## src/rtl/down_timer_pkg.sv

```systemverilog
// Shared definitions for the counter blocks: the timer FSM state encoding.
package down_timer_pkg;

    localparam int STATE_W = 2;

    typedef enum logic [STATE_W-1:0] {
        IDLE = 2'b00,
        RUN  = 2'b01,
        DONE = 2'b10
    } state_e;

endpackage

```

## src/rtl/down_timer.sv

```systemverilog
// Loadable down timer: counts qualified ticks to zero, then stops (one-shot)
// or reloads (periodic). All outputs are registered.
module down_timer
    import down_timer_pkg::*;
#(
    parameter int WIDTH = 4
) (
    input  logic             clk,
    input  logic             rst,
    input  logic             load,
    input  logic [WIDTH-1:0] load_val,
    input  logic             start,
    input  logic             stop,
    input  logic             en,
    input  logic             auto_reload,
    output logic [WIDTH-1:0] count,
    output logic             tc,
    output logic             busy,
    output logic             expired
);

    localparam logic [WIDTH-1:0] ZERO = '0;
    localparam logic [WIDTH-1:0] ONE  = WIDTH'(1);

    state_e           state;
    logic [WIDTH-1:0] reload_reg;

    always_ff @(posedge clk or posedge rst) begin
        if (rst) begin
            state      <= IDLE;
            count      <= ZERO;
            reload_reg <= ZERO;
            tc         <= 1'b0;
            busy       <= 1'b0;
            expired    <= 1'b0;
        end else begin
            tc <= 1'b0;
            if (load) begin
                count      <= load_val;
                reload_reg <= load_val;
                state      <= IDLE;
                busy       <= 1'b0;
                expired    <= 1'b0;
            end else if (stop && state == RUN) begin
                state <= IDLE;
                busy  <= 1'b0;
            end else if (start && state != RUN) begin
                count   <= reload_reg;
                expired <= 1'b0;
                if (reload_reg != ZERO) begin
                    state <= RUN;
                    busy  <= 1'b1;
                end else if (auto_reload) begin
                    // zero period: every enabled tick is a terminal count
                    state <= RUN;
                    busy  <= 1'b1;
                    tc    <= 1'b1;
                end else begin
                    state   <= DONE;
                    busy    <= 1'b0;
                    expired <= 1'b1;
                    tc      <= 1'b1;
                end
            end else if (state == RUN && en) begin
                if (count > ONE) begin
                    count <= count - ONE;
                end else if (count == ONE) begin
                    count <= ZERO;
                    tc    <= 1'b1;
                    if (!auto_reload) begin
                        state   <= DONE;
                        busy    <= 1'b0;
                        expired <= 1'b1;
                    end
                end else if (auto_reload) begin
                    count <= reload_reg;
                    tc    <= (reload_reg == ZERO);
                end else begin
                    // periodic mode dropped while parked at zero: finish quietly
                    state   <= DONE;
                    busy    <= 1'b0;
                    expired <= 1'b1;
                end
            end
        end
    end

endmodule
```

## config.mk

```make
export PLATFORM = ihp-sg13g2
export DESIGN_NAME = down_timer
export DESIGN_NICKNAME = d
export VERILOG_FILES = /design/src/rtl/down_timer_pkg.sv /design/src/rtl/down_timer.sv
export SDC_FILE = /design/constraint.sdc
export NUM_CORES = 1
export LEC_CHECK = 0
export BUFFER_PORTS_ARGS = -buffer_cell sg13g2_buf_2
export CORE_AREA = 20 20 83 86
export CTS_BUF_LIST = sg13g2_buf_4 sg13g2_buf_8
export DETAILED_ROUTE_END_ITERATION = 6
export DIE_AREA = 0 0 103 106
export PLACE_DENSITY = 0.67
export SLEW_MARGIN = 20
export SYNTH_ARGS = -nofsm -noshare
export SYNTH_HDL_FRONTEND = slang
export SYNTH_SLANG_ARGS = --single-unit
```

## constraint.sdc

```tcl
create_clock -name clk -period 1.3 [get_ports clk]
set_input_delay 0.26 -clock clk [delete_from_list [all_inputs] [get_ports clk]]
set_output_delay 0.26 -clock clk [all_outputs]
set_load 0.02 [all_outputs]
```

==> run summary, run 1 <==
The post-detailed-routing wire length is 3.024 mm. The vertical die dimension is 106 µm. The worst hold slack after final layout is 0.2884 ns.

The via count of the first global-routing pass came out at 802. The tap cell instance count came out at 0. The detailed router finished its first iteration with 56 violations.

The number of antenna violations at the first check in global routing came out at 0. The largest fanout on the critical path is 8. The clock passes through at most 2 buffers. The final-layout fill cell count is 240. The static leakage is 138.1 nW. The number of max-fanout violations in the final report is 0. The first global-routing pass estimated 4.968 mm of wire. The share of final-layout standard cells stronger than drive strength 1 is 21.19%. Adding up every negative setup slack in the final design gives 0 ns. The number of nets produced by synthesis is 105. In this run the most critical hold path is launched from load_val[0]. Pin placement for this block handled 18 I/O pins.

Setup repair after global routing left no endpoint under its margin. The area of placed instances is 1606 µm². The worst-case hold path end point is reload_reg[0].

Clock-pin slew was measured on the worst setup and hold paths at 0.04 ns. The sequential area share after synthesis is 41.33%. The last weighted congestion value of the routability-driven placer came out at 0.4933. The average via count per standard cell is 6.805. The initial core utilization came out at 37.69%. The unique cell type count in the Yosys netlist came out at 27. Total power for the finished layout comes to 1.028 mW. In this run the cell area of the synthesized design comes to 1422 µm². The library cells used most frequently in the layout, excluding fill and tap cells, are 19 x sg13g2_buf_2, 12 x sg13g2_dfrbpq_1, 8 x sg13g2_nor2_1. The average wire per standard cell came out at 25.63 µm. Summing over every cut layer, the via total after detailed routing is 803. The reg2reg setup slack is 0.19 ns. The flow ran to the end, and the final reports show no timing, DRC or antenna violations. Clock latency on the worst-skew pair, taken at its later pin, is 0.17 ns. Setup violations remaining at the end of the flow were counted as 0. Before antenna repair, the detailed router went through 4 iterations. The residual antenna-violating net count after detailed routing came out at 0. The cell count of the worst reg-to-reg path came out at 6. Row generation in the floorplan step produced 16 rows. The peak supply drop is 2.791 mV. The total die area came out at 10,920 µm².

STA puts the critical path data arrival time at 1.17 ns. The area taken by flip-flops and latches came out at 587.9 µm². The critical setup path kind is flop to flop. The tool flagged a number of max-cap violations equal to 0.

The DRC violations left came out at 0. The library cell used as clock root buffer is sg13g2_buf_4. The area added between synthesis and finish came out at 15.94%.

The setup clock skew after layout is 0.001651 ns. The area of combinational cells with multiple inputs is 771.1 µm². The hold violation count in the final report is 0. The worst setup path is launched from a flop. The number of clock buffers inserted by TritonCTS came out at 3. The data required time of the worst path came out at 1.36 ns. The HPWL reported at the end of detailed placement came out at 2.513 mm. The final antenna diode count came out at 0. The total clock sinks came out at 12. Entering global routing, the biggest net connects 9 pins. The count of H-tree levels built during CTS is 1. The count of hold-fix buffers inserted at cts is 0. The worst register-to-register path ends at count[2].

For this run, the number of Yosys warnings is 1. The hold path depth came out at 2. The most common cell after layout, fill and taps aside is sg13g2_buf_2. The TritonCTS clock tree is done. After clock tree synthesis, the repair step resized 0 gates. The worst slew margin relative to its limit is 87.94%. The final cell area excluding filler cells is 1649 µm². The post-synthesis area per instance is 15.13 µm². The number of input and output port buffers inserted came out at 17. The core area came out at 3774 µm². The transition time at the pin with the least slew margin came out at 0.3025 ns. The global route total overflow is 0.

The max-slew violation count came out at 0. The clock period minus final worst setup slack is 1.111 ns. Global routing used 4.181% of the available tracks.

Synthesis inferred 12 register bits. Synthesis handed over a netlist of 94 instances. The endpoint kind of the worst setup timing path is a flop. The upper clock frequency limit came out at 0.8997 GHz.

The worst flop-to-flop path startpoint is busy. The post-CTS setup buffer count is 0. The power per cell area came out at 623.3 nW/µm².

The final critical-path share of the clock period came out at 85.50%. The width of the die came out at 103 µm. The number of nets in the layout came out at 131. The path type of the worst min-delay path is input port to flop.
[cell type report]
class                      count  share of cell area (%)
inverter                       7                   2.310
timing repair buffer          24                   12.65
sequential                    12                   35.64
multi-input combinational     72                   46.75
clock buffer                   3                   2.640
[cell families (layout without fill, tap and decap cells)]
logic type,after synthesis,in the layout,synth area share (%)
compound gates,23,23,18.36
mux,4,4,5.103
flops,12,12,41.33
buf+inv,10,34,4.465
simple gates,45,45,30.74
[per-stage QoR]
stage	instances	utilization, %	setup WS (ns)
CTS	118	43.70	0.1942
detailed placement	115	42.55	0.2071
finish	118	43.70	0.1885
global route	118	43.70	0.08938
floorplan	94	-	0.2993
global placement	115	42.55	0.2290
[layer usage]
metal	track usage (%)	wire length (µm)	vias up
Metal5	0	0	-
Metal3	6.781	1456	29
Metal4	0	145	0
Metal1	-	-	406
Metal2	10.48	1421	368
[worst max-delay path by stage]
stage,end,start,slack (ns)
6_report,count[2],busy,0.19
5_1_grt,count[3],busy,0.09
4_1_cts,count[2],busy,0.19
3_5_place_dp,count[0],en,0.21
3_3_place_gp,count[2],busy,0.23
2_1_floorplan,expired,busy,0.30
[cell usage after synthesis (all sizes together)]
| cell | n | area, µm² |
|---|---|---|
| a21o | 5 | 63.50 |
| a21oi | 5 | 50.80 |
| a221oi | 4 | 58.06 |
| a22oi | 4 | 43.39 |
| and2 | 1 | 9.072 |
| and3 | 3 | 38.10 |
| and4 | 1 | 14.52 |
| buf | 3 | 25.40 |
| dfrbpq | 12 | 587.9 |
| inv | 7 | 38.10 |
| mux2 | 4 | 72.58 |
| nand2 | 5 | 36.29 |
| nand2b | 1 | 9.072 |
| nand3 | 7 | 63.50 |
| nand3b | 2 | 25.40 |
| nand4 | 4 | 43.55 |
| nor2 | 8 | 58.06 |
| nor2b | 4 | 39.92 |
| nor3 | 3 | 34.47 |
| nor4 | 3 | 32.66 |
| o21ai | 5 | 45.36 |
| or2 | 2 | 18.14 |
| or4 | 1 | 14.52 |
[power breakdown]
group / switching (mW) / internal [mW]
sequential: 0.0480 / 0.567
clock: 0.0760 / 0.0849
combinational: 0.142 / 0.110
[critical path, stage by stage (launching register included)]
cell and delay [ns]:
sg13g2_dfrbpq_1 0.21, sg13g2_nor2b_2 0.15, sg13g2_buf_1 0.16, sg13g2_buf_1 0.17
sg13g2_nand3_1 0.10, sg13g2_and3_1 0.11, sg13g2_a21o_1 0.10
(Power assumes the default switching activity.)
==> run 2, diff against run 1 <==
Settings changed: CTS_BUF_LIST sg13g2_buf_4 sg13g2_buf_8 to sg13g2_buf_2.
==> run 2 against run 1 <==
Compared with the run above:
- via count is 2.2% lower
- final cell count is the same
- sequential share of layout area increased by 0.36 points
- critical path depth did not move
==> run summary, run 2 (synthesized netlist as in run 1, its figures left out) <==
The row count is 16. The delay of the slowest cell on the worst path came out at 0.22 ns. The global route total overflow is 0. The tap cell instance count is 0. In the layout the commonest cells are 22 x sg13g2_buf_2, 12 x sg13g2_dfrbpq_1, 8 x sg13g2_nor2_1. The average wire per standard cell is 25.74 µm. The quantity of gates resized following cts is 0.

The TritonCTS clock tree is done. The fraction of Metal4 tracks used by global routing is 0%. The number of nets in the layout is 131.

The total die area is 10,920 µm². The initial core utilization is 37.69%. The number of endpoints failing setup at the final stage came out at 0. The post-detailed-routing wire length came out at 3.037 mm. The insertion delay of the later-clocked pin in the worst-skew pair came out at 0.17 ns.

The endpoint kind of the worst setup timing path is a flop. The floorplan step set the die width to 103 µm. The pin count of the biggest net entering global routing is 9. For this run, the top clock speed supported by timing is 0.8907 GHz. The via total after detailed routing is 785.

The DRC violations left came out at 0. For this run, global-route usage on Metal2 was measured as 10.34%. The power per cell area is 601.2 nW/µm².

The number of clock buffers added by TritonCTS is 3. The max-slew violation count came out at 0. The worst setup path is of the flop to flop kind. The iteration-0 DRC count of the detailed router came out at 71. The most common cell after layout, fill and taps aside is sg13g2_buf_2. The number of input and output port buffers inserted came out at 17.

The worst setup path is launched from a flop. The share of final-layout standard cells stronger than drive strength 1 came out at 21.19%. The final antenna diode count is 0.

The core area came out at 3774 µm². The vertical die dimension is 106 µm. The number of buffer and inverter stages on the critical path came out at 2. The global routing stage identified its most utilized layer as Metal2. The most numerous cell type found on the critical path is sg13g2_buf_1. The worst slew margin relative to its limit came out at 87.93%.

The count of H-tree levels built during CTS is 1. The number of max-fanout violations in the final report was 0. The buffer levels on the longest clock path is 2. Before antenna repair, the detailed router went through 4 iterations. The first global-routing pass estimated 4.960 mm of wire. The average via count per standard cell is 6.653. The area added between synthesis and finish came out at 14.80%. The count of hold-fix buffers inserted at cts came out at 0. The total clock sinks is 12. The setup clock skew after layout is 0.004251 ns.

In this run the clock root is driven by a sg13g2_buf_2. The residual antenna-violating net count after detailed routing came out at 0. The data required time of the worst path is 1.36 ns. Hold timing on the final database bottoms out at a slack of 0.2873 ns. The CTS clock-pin slew for the worst setup and hold paths came out at 0.07 ns. The worst hold path belongs to the class input port to flop.

Dividing the final minimum period by the clock period gives 86.37%. After legalization and detailed placement, the total HPWL measured 2.513 mm. Setup repair after global routing left no endpoint under its margin.

The post-CTS setup buffer count came out at 0. The transition time at the pin with the least slew margin came out at 0.3026 ns. Global routing used 6.781% of the available Metal3 tracks.

Counting I/O delays and the setup requirement, the final critical path takes 1.123 ns. The critical path goes through nor2b_2 -> buf_1 -> buf_1 -> nand3_1 -> and3_1 -> a21o_1. The last weighted congestion value of the routability-driven placer is 0.4933. Along the worst path, the maximum fanout reaches 8. The cell with the largest stage delay on the worst path is sg13g2_dfrbpq_1. The static leakage is 138.4 nW.

Global routing used 4.152% of the available tracks. The power consumption is 0.9817 mW. The setup TNS is 0 ns. The cell family with the largest share of critical-path delay is simple AND/OR/NAND/NOR gates. The max-cap violation count is 0. The hold violation count in the final report is 0.

The run finished with clean final reports. Across the VDD grid, the largest voltage drop is 3.933 mV. In this run the count of I/O pins placed on the die edge is 18. The via count of the first global-routing pass is 802. For the worst setup path, the data arrival time is 1.18 ns. The number of antenna violations at the first check in global routing is 0.
run 2: cell count changes in the layout (fill, tap and decap cells not counted):
| cell | delta |
|---|---|
| sg13g2_buf_4 | -3 |
| sg13g2_buf_2 | +3 |
run 2: cell type report:
type	count	area, µm²
clock buffer	3	27.22
fill	242	2141
inverter	7	38.10
multi-input combinational	72	771.1
sequential	12	587.9
timing repair buffer	24	208.7
run 2: path summary, 6_finish.rpt:
kind	end	startpoint	slack (ns)	depth (start not counted)
max	count[2]	busy	0.18	6
min	reload_reg[0]	load_val[0]	0.29	2
max reg2reg	count[2]	busy	0.18	6
min reg2reg	reload_reg[0]	reload_reg[0]	0.35	1
max in group asynchronous	count[2]	rst	0.72	3
min in group asynchronous	tc	rst	0.37	2
run 2: worst reg2reg max path, delay by kind of cell, from the launching register on:
family                 cells  stage delay, ns
AO/OA/AOI/OAI              1            0.10
AND/OR/NAND/NOR            3            0.36
flip-flops                 1            0.22
buffers and inverters      2            0.33
run 2: metrics by stage:
step	cell area, µm²	util (%)	setup slack [ns]	cells
CTS	1633	43.27	0.1872	118
detailed placement	1606	42.55	0.2071	115
global placement	1606	42.55	0.2290	115
global route	1633	43.27	0.08385	118
finish	1633	43.27	0.1772	118
floorplan	1422	-	0.2993	94
run 2: layer usage:
metal	wire (µm)	vias up	share of wire (%)
Metal1	-	405	-
Metal2	1456	362	48
Metal3	1478	18	49
Metal4	102	0	3.4
Metal5	0	-	0
run 2: report_power, final:
| group | total [mW] | switching, mW | internal (mW) |
|---|---|---|---|
| logic | 0.252 | 0.142 | 0.110 |
| clock network | 0.118 | 0.0713 | 0.0462 |
| registers | 0.612 | 0.0477 | 0.564 |
| total | 0.982 | 0.261 | 0.721 |
==> run 3, diff against run 2 <==
Settings changed: MAX_ROUTING_LAYER set to Metal4.
==> run 3 against run 2 <==
Compared with the run above:
- sequential share of layout area stayed put
- combinational power hardly changed
- routed wire length rose by 0.30%
- sequential cell count did not move
- fmax grew 1.1%
- register-to-register slack about the same
- critical path depth unchanged
- sequential power hardly changed
- critical path type unchanged
- critical endpoint unchanged
- largest power group unchanged
==> run summary, run 3 (synthesized netlist as in run 1, its figures left out) <==
The proportion of power drawn by combinational gates is 25.7%. The residual antenna-violating net count after detailed routing came out at 0. The max-cap violation count is 0.

The clock period minus final worst setup slack came out at 1.111 ns. After detailed routing, the average wire length per cell comes to 25.81 µm. The net switching power of the design came out at 0.2638 mW. The worst setup path is of the flop to flop kind.

The area added between synthesis and finish came out at 14.80%. The share of final-layout standard cells stronger than drive strength 1 is 21.19%. The flow ran to the end, and the final reports show no timing, DRC or antenna violations. The hold violation count in the final report came out at 0.

The number of endpoints failing setup at the final stage is 0. Traced cell by cell, the critical path runs through nor2b_2 -> buf_1 -> buf_1 -> nand3_1 -> and3_1 -> a21o_1. The region available for standard cell placement spans 3774 µm². The worst endpoint data arrival time came out at 1.17 ns. The data required time of the worst path is 1.36 ns.

The area taken by flip-flops and latches came out at 587.9 µm². Clock-pin slew was measured on the worst setup and hold paths at 0.07 ns. The clock power share came out at 12.1%.

The last weighted congestion value of the routability-driven placer is 0.6076. The number of antenna violations at the first check in global routing came out at 0. The width of the die is 103 µm.

The DRC violations left came out at 0. The post-detailed-routing wire length is 3.046 mm. The number of buffers and inverters on the critical path is 2.

For the worst-skew pair, the clock arrives at the later sink with an insertion delay of 0.17 ns. Of the total power, the share spent switching nets is 26.80%. Along the worst path, the maximum fanout reaches 8. The post-CTS setup buffer count is 0. The number of top-level design ports came out at 18.

The peak supply drop is 3.975 mV. The first detailed-routing pass ran for 4 iterations. During placement, the flow inserted port buffers numbering 17. The worst setup path is captured at a flop. The hold path depth came out at 2.

The cell with the most instances on the worst path is sg13g2_buf_1. The worst pin sits at a relative slew slack of 87.94%. The clock net in this run drives a total of 12 sinks. The HPWL reported at the end of detailed placement came out at 2.513 mm.

The count of H-tree levels built during CTS came out at 1. The number of nets in the layout came out at 131. The final critical-path share of the clock period came out at 85.44%.

The global router's overall resource usage came out at 5.834%. The final-layout fill cell count is 242. Using the TritonRoute via totals, the vias-per-cell ratio works out to 6.636. The total internal power is 0.7206 mW. The vertical die dimension came out at 106 µm. The worst register-to-register path has a depth of 6. The cell family with the largest share of critical-path delay is simple AND/OR/NAND/NOR gates. Leaving out fill and tap cells, the most frequent cells in the layout are 22 x sg13g2_buf_2, 12 x sg13g2_dfrbpq_1, 8 x sg13g2_nor2_1.

The buffer levels on the longest clock path came out at 2. The via total after detailed routing came out at 783. The design received a total of 0 well taps at floorplan. After detailed placement, the design holds a cell count of 115. Leaving out fill and tap cells, the most frequent cell in the layout is sg13g2_buf_2. The row count came out at 16. The cell with the largest stage delay on the worst path is sg13g2_dfrbpq_1.

The number of gates resized after CTS was 0. In this run the number of cells on the critical path is 6. The min-delay analysis places its worst path in the category input port to flop. For this configuration, the core starts out at a cell density of 37.69%. The TritonCTS clock tree is done. The number of clock buffers inserted by TritonCTS came out at 3.

The global route total overflow is 0. Setup repair after global routing left no endpoint under its margin. The iteration-0 DRC count of the detailed router came out at 57. The via count of the first global-routing pass came out at 813. The static leakage came out at 138.4 nW. The library cell used as clock root buffer is sg13g2_buf_2. The power per cell area is 602.9 nW/µm².

Sequential cells account for 62.2% of the total power. The delay of the slowest cell on the worst path came out at 0.22 ns. The transition time at the pin with the least slew margin is 0.3024 ns. Setup total negative slack on the finished layout was measured at 0 ns. Static timing analysis puts the maximum clock frequency at 0.9003 GHz. The count of hold-fix buffers inserted at cts came out at 0. The final antenna diode count came out at 0. The die covers 10,920 µm². The pin count of the biggest net entering global routing came out at 9.

For the final database, setup skew stands at 0.0005025 ns. STA classifies the critical path startpoint as a flop. The first global-routing pass estimated 4.968 mm of wire. The area of combinational cells with multiple inputs came out at 771.1 µm². The number of max-fanout violations in the final report is 0. The max-slew violation count is 0. The count of cells in the finished layout, fillers not included, comes to 118. The worst hold slack after final layout is 0.2888 ns.
[run 3: cell counts in the layout (fill, tap and decap cells not counted)]
No cell type changed its count.
[run 3: power by group through the flow]
stage | sequential (mW) | combinational, mW | clock (mW)
3_3_place_gp | 0.622 | 0.250 | 0
4_1_cts | 0.612 | 0.254 | 0.125
6_report | 0.612 | 0.253 | 0.120
2_1_floorplan | 0.632 | 0.142 | 0
3_5_place_dp | 0.621 | 0.253 | 0
5_1_grt | 0.619 | 0.280 | 0.136
[run 3: per-stage QoR]
step | util (%) | total power [mW] | setup slack (ns) | area (µm²)
6_report | 43.27 | 0.9845 | 0.1893 | 1633
5_1_grt | 43.27 | 1.035 | 0.08404 | 1633
4_1_cts | 43.27 | 0.9915 | 0.1872 | 1633
3_5_place_dp | 42.55 | 0.8746 | 0.2071 | 1606
3_3_place_gp | 42.55 | 0.8722 | 0.2290 | 1606
2_1_floorplan | - | 0.7743 | 0.2993 | 1422
[run 3: area by class of cell]
cell class / instances / share of cell area (%)
multi-input combinational: 72 / 47.22
sequential: 12 / 36.00
timing repair buffer: 24 / 12.78
inverter: 7 / 2.333
clock buffer: 3 / 1.667
[run 3: path summary, 6_finish.rpt]
kind	start	to	slack (ns)
max	busy	count[2]	0.19
min	load_val[0]	reload_reg[0]	0.29
max reg2reg	busy	count[2]	0.19
min reg2reg	reload_reg[0]	reload_reg[0]	0.35
max in group asynchronous	rst	count[2]	0.73
min in group asynchronous	rst	tc	0.37
[run 3: layer usage]
metal	wire, µm	GRT usage, %	up-vias
Metal4	55	0	0
Metal3	1458	6.781	14
Metal1	-	-	406
Metal2	1531	10.34	363
Metal5	0	-	-
[run 3: worst register-to-register path: stages, from the launching register on]
cell,delay [ns]
sg13g2_dfrbpq_1,0.22
sg13g2_nor2b_2,0.15
sg13g2_buf_1,0.16
sg13g2_buf_1,0.17
sg13g2_nand3_1,0.09
sg13g2_and3_1,0.11
sg13g2_a21o_1,0.10
